`config.mk`:
```
export PLATFORM = asap7
export DESIGN_NAME = ch_readout_shifter
export DESIGN_NICKNAME = d
export VERILOG_FILES = /design/src/rtl/types_pkg.sv /design/src/rtl/ch_readout_shifter.sv
export SDC_FILE = /design/constraint.sdc
export NUM_CORES = 1
export LEC_CHECK = 0
export BUFFER_PORTS_ARGS = -buffer_cell BUFx2_ASAP7_75t_R
export CAP_MARGIN = 20
export CORE_ASPECT_RATIO = 0.9
export CORE_MARGIN = 2.5
export CORE_UTILIZATION = 45
export CORNER = BC
export CTS_CLUSTER_DIAMETER = 5
export DETAILED_ROUTE_END_ITERATION = 8
export MAX_ROUTING_LAYER = M5
export PLACE_DENSITY = 0.69
export SYNTH_ARGS = -nofsm -noshare
export SYNTH_HDL_FRONTEND = slang
export SYNTH_SLANG_ARGS = --single-unit
```
`constraint.sdc`:
```
# times in ps, capacitances in fF
create_clock -name clk -period 320 [get_ports clk]
set_clock_uncertainty 5 [all_clocks]
set_input_delay 96 -clock clk [delete_from_list [all_inputs] [get_ports clk]]
set_output_delay 96 -clock clk [all_outputs]
set_load 1 [all_outputs]
```
`src/rtl/types_pkg.sv`:
```
// Shared channel-level type definitions.
package types_pkg;

   // Channel operating state, driven by the channel controller.
   typedef enum logic [3:0] {
      STATE_INIT    = 4'd0,
      STATE_IDLE    = 4'd1,
      STATE_ARM     = 4'd2,
      STATE_ACQ     = 4'd3,
      STATE_READOUT = 4'd4
   } state_t;

endpackage

```
`src/rtl/ch_readout_shifter.sv`:
```
// Channel readout serializer: on entry into STATE_READOUT, captures
// {trig_cnt, cnt_data} and shifts it out MSB first, one bit per shift_en strobe.
// Optional feature macro READOUT_PARITY_EN appends an even-parity bit after bit 0.
module ch_readout_shifter
   import types_pkg::*;
#(
   parameter int unsigned CNT_W   = 12,
   parameter int unsigned NUM_CNT = 4,
   parameter int unsigned TRIG_W  = 8
) (
   input  logic                     clk,
   input  logic                     rstb,
   input  state_t                   state,
   input  logic [NUM_CNT*CNT_W-1:0] cnt_data,
   input  logic [TRIG_W-1:0]        trig_cnt,
   input  logic                     shift_en,
   output logic                     sout,
   output logic                     busy,
   output logic                     done
);

   localparam int unsigned FRAME_W = TRIG_W + NUM_CNT * CNT_W;
`ifdef READOUT_PARITY_EN
   localparam int unsigned FrameLen = FRAME_W + 1;
`else
   localparam int unsigned FrameLen = FRAME_W;
`endif
   localparam int unsigned CntBits = $clog2(FRAME_W + 1);
   localparam logic [CntBits-1:0] LastIdx = CntBits'(FrameLen - 1);

   typedef enum logic [1:0] {
      StIdle,
      StShift,
      StDone
   } fsm_e;

   fsm_e                  fsm_q, fsm_d;
   state_t                prev_state_q;
   // Holds the bits still to be presented; the current bit lives in sout_q.
   logic [FrameLen-2:0]   sr_q, sr_d;
   logic [CntBits-1:0]    cnt_q, cnt_d;
   logic                  sout_q, sout_d;
   logic                  busy_q, busy_d;
   logic                  done_q, done_d;
   logic [FrameLen-1:0]   frame;
   logic                  in_ro;
   logic                  entry;

   assign in_ro = (state == STATE_READOUT);
   assign entry = in_ro && (prev_state_q != STATE_READOUT);

   // Assemble the frame from the live inputs; only used on the load cycle.
   always_comb begin
`ifdef READOUT_PARITY_EN
      frame = {trig_cnt, cnt_data, ^{trig_cnt, cnt_data}};
`else
      frame = {trig_cnt, cnt_data};
`endif
   end

   // Next-state and output logic for the IDLE/SHIFT/DONE sequencer.
   always_comb begin
      fsm_d  = fsm_q;
      sr_d   = sr_q;
      cnt_d  = cnt_q;
      sout_d = sout_q;
      busy_d = busy_q;
      done_d = done_q;
      unique case (fsm_q)
         StIdle: begin
            sout_d = 1'b0;
            busy_d = 1'b0;
            done_d = 1'b0;
            if (entry) begin
               fsm_d  = StShift;
               sr_d   = frame[FrameLen-2:0];
               sout_d = frame[FrameLen-1];
               cnt_d  = '0;
               busy_d = 1'b1;
            end
         end
         StShift: begin
            if (!in_ro) begin
               // Abort: partial frame is discarded.
               fsm_d  = StIdle;
               sr_d   = '0;
               cnt_d  = '0;
               sout_d = 1'b0;
               busy_d = 1'b0;
               done_d = 1'b0;
            end else if (shift_en) begin
               if (cnt_q == LastIdx) begin
                  fsm_d  = StDone;
                  sr_d   = '0;
                  sout_d = 1'b0;
                  busy_d = 1'b0;
                  done_d = 1'b1;
               end else begin
                  sout_d = sr_q[FrameLen-2];
                  sr_d   = {sr_q[FrameLen-3:0], 1'b0};
                  cnt_d  = cnt_q + CntBits'(1);
               end
            end
         end
         StDone: begin
            // Staying in readout holds DONE; a new frame needs a fresh entry edge.
            if (!in_ro) begin
               fsm_d  = StIdle;
               done_d = 1'b0;
            end
         end
         default: begin
            fsm_d = StIdle;
         end
      endcase
   end

   // State registers with asynchronous active-low reset.
   always_ff @(posedge clk or negedge rstb) begin
      if (!rstb) begin
         fsm_q        <= StIdle;
         prev_state_q <= STATE_INIT;
         sr_q         <= '0;
         cnt_q        <= '0;
         sout_q       <= 1'b0;
         busy_q       <= 1'b0;
         done_q       <= 1'b0;
      end else begin
         fsm_q        <= fsm_d;
         prev_state_q <= state;
         sr_q         <= sr_d;
         cnt_q        <= cnt_d;
         sout_q       <= sout_d;
         busy_q       <= busy_d;
         done_q       <= done_d;
      end
   end

   assign sout = sout_q;
   assign busy = busy_q;
   assign done = done_q;

endmodule

```
==> impl_results.md, run 1 <==
- Ys Warns: 1
- Unrepaired setup endpoints after global routing: false
- Fin. max-slew vios: 0
- Crit Path Class: reg2reg
- Maximum Capacitance Violations: 0
- R2R depth: 6
- Placed Area: 66.5 um2
- Nets@finish: 573
- Cts-stage hold buffer count: 0
- Final hold vios: 0
- Slew @ Worst Pin: around 100 ps
- Req. time, crit path: roughly 350 ps
- Clock Path Buffers: 2
- Mean Syn Cell Area: around 0.15 um2
- Reg-to-reg critical path endpoint: cnt_q[5]$_DFFE_PN0P_
- Synthesized area: ~57 um2
- CP Launch Type: flip-flop
- Total negative slack: 0 ps
- R2R Path Start: fsm_q[1]$_DFFE_PN0P_
- Post-synthesis sequential area ratio: between 40% and 50%
- Root Buffer: BUFx4
- M3 Routed Length: 544 um
- Min-delay worst type: reg2reg
- Area share of xor/xnor cells in the synthesized design: less than 1%
- CTS H-tree depth: 3
- WL per Instance: 2.08 um
- Slew headroom: between 60% and 70%
- Post-layout util: 56.1%
- Setup crit end kind: flip-flop
- Leakage power: ~31 nW
- First-pass GRT wire length: roughly 1.9 mm
- Largest net degree at the start of global routing: 64
- Die outline width: approximately 17 um
- Simple-gate share of the synthesized area: roughly 5.4%
- WP data arrival: 295 ps
- Synth Instances: approximately 390
- # IOs: 66
- Critical path peak fanout: 63
- PortBufs: 65
- Final Wtd Congestion: 0.574
- Area leader, netlist: DFFASRHQNx1
- Area fraction in compound gates after synthesis: 38.1%
- M2 wire length: 493 um
- Power Total: ~0.00087 W
- 1st-iter DRT viols: between 200 and 250
- Share of cells above drive strength 1: a little over 30%
- Worst Hold Depth: 1
- CTS clk-pin slew, worst paths: roughly 17 ps
- GRT Total Usage: under 10%
- Hold path start: cnt_q[2]$_DFFE_PN0P_
- CORE AREA: between 100 and 150 um2
- Post-Layout Inst Area: 68.0 um2
- First-pass DRT Iterations: 4
- PwrDens: 12800 nW/um2
- # fillers: 685
- Post CTS Setup Buffer Count: 0
- DRC viols: 0
- Fmax: around 3800 MHz
- Top-area cell type share of the netlist area: between 40% and 50%
- Yosys cell types: 26
- Synth Register Bits: 70
- Worst-path cell chain: INVx1 -> OR5x1 -> OAI21x1 -> BUFx24 -> OR3x1 -> AO32x1
- CTS tree: done
- Vias in the first global route: about 3.7k
- Antenna-violating nets left: 0
- Crit-path leading delay family: simple AND/OR/NAND/NOR gates
- Min Tclk post-route: 264 ps
- Row cnt: 38
- HPWL Detailed: approximately 850 um
- Number of buffers created by CTS: 9
- Worst vdd ir: between 3 and 4 mV
- Fin crit share: between 80% and 90%
- Starting density of the core: 47.2%
- Largest cells by area after synthesis: DFFASRHQNx1, AOI22x1, AOI21x1, OA21x2, INVx1
- Status: completed
- Area growth from synthesis to layout: 18.9%
- N_diodes: 0
- Aggregate routed wire length: between 1 and 1.5 mm
- Hold Path End: cnt_q[2]$_DFFE_PN0P_
- Number of clock sinks: 70
- Remaining global-route overflow: 0
- Clock Latency Late Sink: ~47 ps
- CTS resizes: 0
- R2R setup slack: around 56 ps
- Crit path largest cell delay: roughly 64 ps
- Die height: approximately 16 um
- Setup Slack @ Placement: approximately 24 ps
- Final setup viols: 0
- Die area: approximately 270 um2
- Final worst slack: between 50 and 60 ps
- M4 WL post-DR: 105 um
- Largest family of logic cells by synthesized area: compound AO/OA/AOI/OAI gates
- WP buf/inv: 2
- Vias per cell: 6.78
- Slowest CP cell: DFFASRHQNx1
- Post-synthesis adder-cell area fraction: less than 1%
- Routed via count: roughly 4k
-- registers in the layout, indices dropped and copies added, names as in the netlist --
name / count
sr_q: 55
cnt_q: 6
prev_state_q: 4
fsm_q: 2
busy: 1
done: 1
sout: 1
-- synthesized netlist by cell type --
cell type,n
AND2x2,3
AND4x1,3
AND5x1,2
AO21x1,4
AO22x1,1
AO32x1,3
AOI211x1,1
AOI21x1,54
AOI22x1,56
BUFx2,28
BUFx6f,3
DFFASRHQNx1,70
INVx1,68
MAJx2,1
NAND2x1,4
NOR2x1,6
NOR3x1,1
OA21x2,56
OAI21x1,4
OAI22x1,1
OR2x2,5
OR3x1,7
OR4x1,1
OR5x1,1
TIEHIx1,1
XNOR2x2,1
-- worst max-delay path by stage --
stage | startpoint | cells after the start | slack [ps] | end
after floorplan | state[0] | 7 | 50 | sr_q[34]$_DFFE_PN0P_
after global placement | state[0] | 7 | 26 | cnt_q[3]$_DFFE_PN0P_
after detailed placement | state[0] | 7 | 24 | cnt_q[3]$_DFFE_PN0P_
after CTS | fsm_q[1]$_DFFE_PN0P_ | 6 | 72 | cnt_q[3]$_DFFE_PN0P_
after global routing | fsm_q[1]$_DFFE_PN0P_ | 6 | 60 | sr_q[34]$_DFFE_PN0P_
final | fsm_q[1]$_DFFE_PN0P_ | 6 | 56 | cnt_q[5]$_DFFE_PN0P_
-- cells by family after synthesis --
logic type,Yosys count
simple gates,33
xor+xnor,1
compound gates,180
other cells,1
buf+inv,99
flops,70
fa+ha+maj,1
-- layout by cell type (no fill, tap or decap), types with 3 or more instances in the layout --
cell type,instances
AND2x2,3
AND4x1,3
AO21x1,4
AO32x1,3
AOI21x1,54
AOI22x1,56
BUFx2,65
BUFx3,5
BUFx4,9
BUFx6f,5
BUFx8,3
DFFASRHQNx1,70
INVx1,68
NAND2x1,3
NOR2x1,4
OA21x2,56
OAI21x1,4
OR2x2,5
OR3x1,7
TIEHIx1,70
-- layout make-up --
| type | count | area, um2 | area share (%) |
|---|---|---|---|
| clock buffers | 12 | 1.44 | 2.12 |
| clock inverters | 1 | 0.0729 | 0.107 |
| inverters | 68 | 2.97 | 4.37 |
| multi-input cells | 215 | 25.4 | 37.3 |
| flip-flops and latches | 70 | 26.5 | 39.0 |
| well taps | 76 | 2.22 | 3.26 |
| tie cells | 70 | 3.06 | 4.50 |
| repair buffers | 76 | 6.34 | 9.32 |
-- per-stage QoR --
stage | instances | hold slack (ps)
4_1_cts | 588 | 36.1
3_5_place_dp | 575 | 35.1
3_3_place_gp | 575 | 35.2
2_1_floorplan | 454 | 33.3
5_1_grt | 588 | 38.2
6_report | 588 | 36.2
-- worst register-to-register path, delay by kind of cell (launching register included) --
family	cells	stage delay, ps
AOI/OAI and AO/OA	2	44
buffers and inverters	2	51
DFF	1	64
and+or+nand+nor	2	88
-- power by group --
part / switching, W / leakage, nW / internal [W]
clock: 0.000111 / 1.19 / 0.000111
combinational: 0.000129 / 21.4 / 0.000115
sequential: 0.0000367 / 8.36 / 0.000371
total: 0.000276 / 30.9 / 0.000597
-- layer usage --
layer	share of wire (%)	global-route usage, %	vias to the layer above
M1	-	-	1506
M2	40	13.2	2230
M3	44	9.61	202
M4	8.6	2.03	49
M5	6.6	2.99	0
M6	0	-	0
M7	0	-	-
No activity file was read; power rests on OpenSTA's default activity.
==> run 2: changes to the inputs <==
--- a/config.mk
+++ b/config.mk
@@ -5,6 +5,7 @@
 export SDC_FILE = /design/constraint.sdc
 export NUM_CORES = 1
 export LEC_CHECK = 0
+export ABC_AREA = 1
 export BUFFER_PORTS_ARGS = -buffer_cell BUFx2_ASAP7_75t_R
 export CAP_MARGIN = 20
 export CORE_ASPECT_RATIO = 0.9
==> constraint.sdc (replaced) <==
# times in ps, capacitances in fF
create_clock -name clk -period 270 [get_ports clk]
set_clock_uncertainty 5 [all_clocks]
set_input_delay 81 -clock clk [delete_from_list [all_inputs] [get_ports clk]]
set_output_delay 81 -clock clk [all_outputs]
set_load 1 [all_outputs]
==> impl_results.md, run 2 <==
- Remaining global-route overflow: 0 (unchanged)
- Largest regs: sr_q (55), cnt_q (6), prev_state_q (4)
- Fin. max-slew vios: 0 (unchanged)
- Final Wtd Congestion: 0.565 (-1.6%)
- Slew headroom: 58.6% (-11 points)
- Hold WS: 28.7 ps (-7.54 ps)
- Setup Slack @ Placement: 11.2 ps (-12.9 ps)
- Yosys cell types: 20 (-23%)
- Final hold vios: 0 (unchanged)
- Top-area cell type share of the netlist area: 45.3% (-1.1 points)
- WP buf/inv: 3 (+1)
- Largest cells by area after synthesis: DFFASRHQNx1, OAI21x1, NAND2x1, OA21x2, AO21x1
- R2R setup slack: 25 ps (-30 ps)
- Synth Register Bits: 70 (unchanged)
- M3 usage: 10.4% (+0.81 points)
- Maximum Capacitance Violations: 0 (unchanged)
- Die outline width: 17.0 um (+0.86%)
- Share of cells above drive strength 1: 29.4% (-1.4 points)
- M2 Use GR: 12.8% (-0.37 points)
- WP data arrival: 272 ps (-22 ps)
- Reg power frac: 45.6% (-1.1 points)
- Routed via count: 4126 (+3.5%)
- Number of buffers created by CTS: 9 (unchanged)
- HPWL Detailed: 854 um (+0.79%)
- Clock Power Share: 28.6% (+3.2 points)
- Cell Int Power: 0.000684 W (+15%)
- # IOs: 66 (unchanged)
- CP Launch Type: flip-flop
- Most common cell in the netlist: NAND2x1
- Total negative slack: 0 ps (unchanged)
- Ys flop type: DFFASRHQNx1
- GRT Total Usage: 7.42% (+0.084 points)
- Crit path largest cell delay: 55 ps (-10 ps)
- Area growth from synthesis to layout: 19.4%
- Largest net degree at the start of global routing: 57 (-11%)
- Slew @ Worst Pin: 133 ps (+35.1 ps)
- CTS tree: done
- Layout Cells excl Fill: 615 (+4.6%)
- 1st-iter DRT viols: 124 (-41%)
- Asr flop ratio synth: 100% (unchanged)
- Crit-path leading delay family: flip-flops
- DP Cell Count: 600 (+4.3%)
- Placed Area: 68.3 um2 (+2.7%)
- Fin crit share: 90.6% (+8.0 points)
- Min Tclk post-route: 245 ps (-19.6 ps)
- Most frequent cells in the layout: NAND2x1, DFFASRHQNx1, TIEHIx1, BUFx2, OAI21x1
- Post-Layout Inst Area: 70.0 um2 (+3.0%)
- M4 Track Usage GR: 2.52% (+0.49 points)
- Clock Latency Late Sink: 46 ps (about the same)
- Post-synthesis sequential area ratio: 45.3% (-1.1 points)
- Leakage power: 32.0 nW (+3.5%)
- Aggregate routed wire length: 1.22 mm (-0.25%)
- Die area: 270 um2 (+1.7%)
- CTS H-tree depth: 3 (unchanged)
- Synth Instances: 405 (+5.2%)
- Min-delay worst type: in2reg
- Root Buffer: BUFx4
- Area leader, netlist: DFFASRHQNx1
- Commonest non-fill, non-tap cell in the layout: NAND2x1
- WL per Instance: 1.99 um (-4.6%)
- Synthesized area: 58.6 um2 (+2.5%)
- First-pass GRT wire length: 1.99 mm (+3.3%)
- Number of clock sinks: 70 (unchanged)
- GRT busiest layer: M2
- Status: completed
- Die height: 15.8 um (+0.84%)
- # fillers: 701 (+2.3%)
- Combinational Power Share: 25.7% (-2.3 points)
- Clock Path Buffers: 2 (unchanged)
- Final setup viols: 0 (unchanged)
- PortBufs: 65 (unchanged)
- Row cnt: 39 (+2.6%)
- PwrDens: 14100 nW/um2 (+9.9%)
- DRC viols: 0 (unchanged)
- Most frequent cells after synthesis: NAND2x1, DFFASRHQNx1, OAI21x1, AO21x1, OA21x2
- Vias per cell: 6.71 (-1.1%)
- Req. time, crit path: 298 ps (-53 ps)
- Critical path peak fanout: 55 (-13%)
- Ys Warns: 1 (unchanged)
- N_diodes: 0 (unchanged)
- Sw frac: 30.7% (-0.91 points)
- Nets@finish: 596 (+4.0%)
- Cts-stage hold buffer count: 0 (unchanged)
- Largest register FFs: 55 (unchanged)
- First-pass DRT Iterations: 3 (-1)
- Slowest CP cell: DFFASRHQNx1
- Final worst slack: 25.3 ps (-30.4 ps)
- Mean Syn Cell Area: 0.145 um2 (-2.6%)
- Vias in the first global route: 3944 (+6.5%)
- Reported net switching power: 0.000303 W (+9.9%)
- Worst-path cell chain: INVx2 -> NOR2x1 -> INVx2 -> NOR2x2 -> AOI21x1 -> BUFx6f -> NOR2x1 -> AOI21x1
- Crit Path Class: reg2reg
- CTS clk-pin slew, worst paths: 16 ps (-2 ps)
- Post CTS Setup Buffer Count: 0 (unchanged)
- Starting density of the core: 46.5% (-0.71 points)
- Antenna-violating nets left: 0 (unchanged)
- CORE AREA: 126 um2 (+4.0%)
- Worst vdd ir: 3.96 mV (+18%)
- Fmax: 4090 MHz (+8.0%)
- Top reg by flops: sr_q
- Unrepaired setup endpoints after global routing: false
- CTS resizes: 0 (unchanged)
- Setup crit end kind: flip-flop
==> run 2: changes by cell type after synthesis, moves of 4 or more <==
cell     delta
AO21x1     +52
AOI21x1    -49
AOI22x1    -56
BUFx3       +4
INVx1      -51
NAND2x1    +67
NAND3x1     +8
NOR2x1      +5
OAI21x1    +63
OR2x2       -5
OR3x1       -7
==> run 2: path summary, 6_finish.rpt <==
check / startpoint / end / depth (start not counted)
setup / recovery: fsm_q[1]$_DFFE_PN0P_ / sout$_DFFE_PN0P_ / 8
hold / removal: state[1] / prev_state_q[1]$_DFF_PN0_ / 1
setup reg to reg: fsm_q[1]$_DFFE_PN0P_ / sout$_DFFE_PN0P_ / 8
hold reg to reg: busy$_DFFE_PN0P_ / busy$_DFFE_PN0P_ / 1
max in group asynchronous: rstb / sr_q[50]$_DFFE_PN0P_ / 2
min in group asynchronous: rstb / sr_q[26]$_DFFE_PN0P_ / 1
==> run 2: through the flow <==
stage	total power, W	utilization (%)
finish	0.000987	55.5
global route	0.00102	55.5
CTS	0.000991	55.5
detailed placement	0.000712	54.1
global placement	0.000707	54.1
floorplan	0.000657	-
==> run 2: cell type report <==
| type | instances | area, um2 | share of cell area, % |
|---|---|---|---|
| Timing Repair Buffer | 77 | 6.55 | 9.35 |
| Tie cell | 70 | 3.06 | 4.37 |
| Sequential cell | 70 | 26.5 | 37.9 |
| Multi-Input combinational cell | 286 | 29.0 | 41.5 |
| Inverter | 19 | 0.860 | 1.23 |
| Tap cell | 78 | 2.27 | 3.25 |
| Clock buffer | 15 | 1.72 | 2.46 |
==> run 2: kinds of logic after synthesis <==
| family | after synthesis | synth area share (%) |
|---|---|---|
| buffers and inverters | 48 | 5.17 |
| AND/OR/NAND/NOR | 100 | 16.3 |
| flip-flops | 70 | 45.3 |
| AO/OA/AOI/OAI | 182 | 32.1 |
| other | 1 | 0.0746 |
| XOR/XNOR | 4 | 1.09 |
==> run 2: power groups by stage <==
stage	Sequential (W)	Combinational [W]	Clock, W
4_1_cts	0.000451	0.000255	0.000286
2_1_floorplan	0.000451	0.000206	0
5_1_grt	0.000455	0.000268	0.000297
3_3_place_gp	0.000457	0.000250	0
3_5_place_dp	0.000458	0.000254	0
6_report	0.000450	0.000254	0.000283
==> run 2: metal layers <==
layer / up-vias / wire [um]
M5: 0 / 63
M2: 2321 / 481
M1: 1549 / -
M6: 0 / 0
M7: - / 0
M3: 207 / 559
M4: 49 / 116
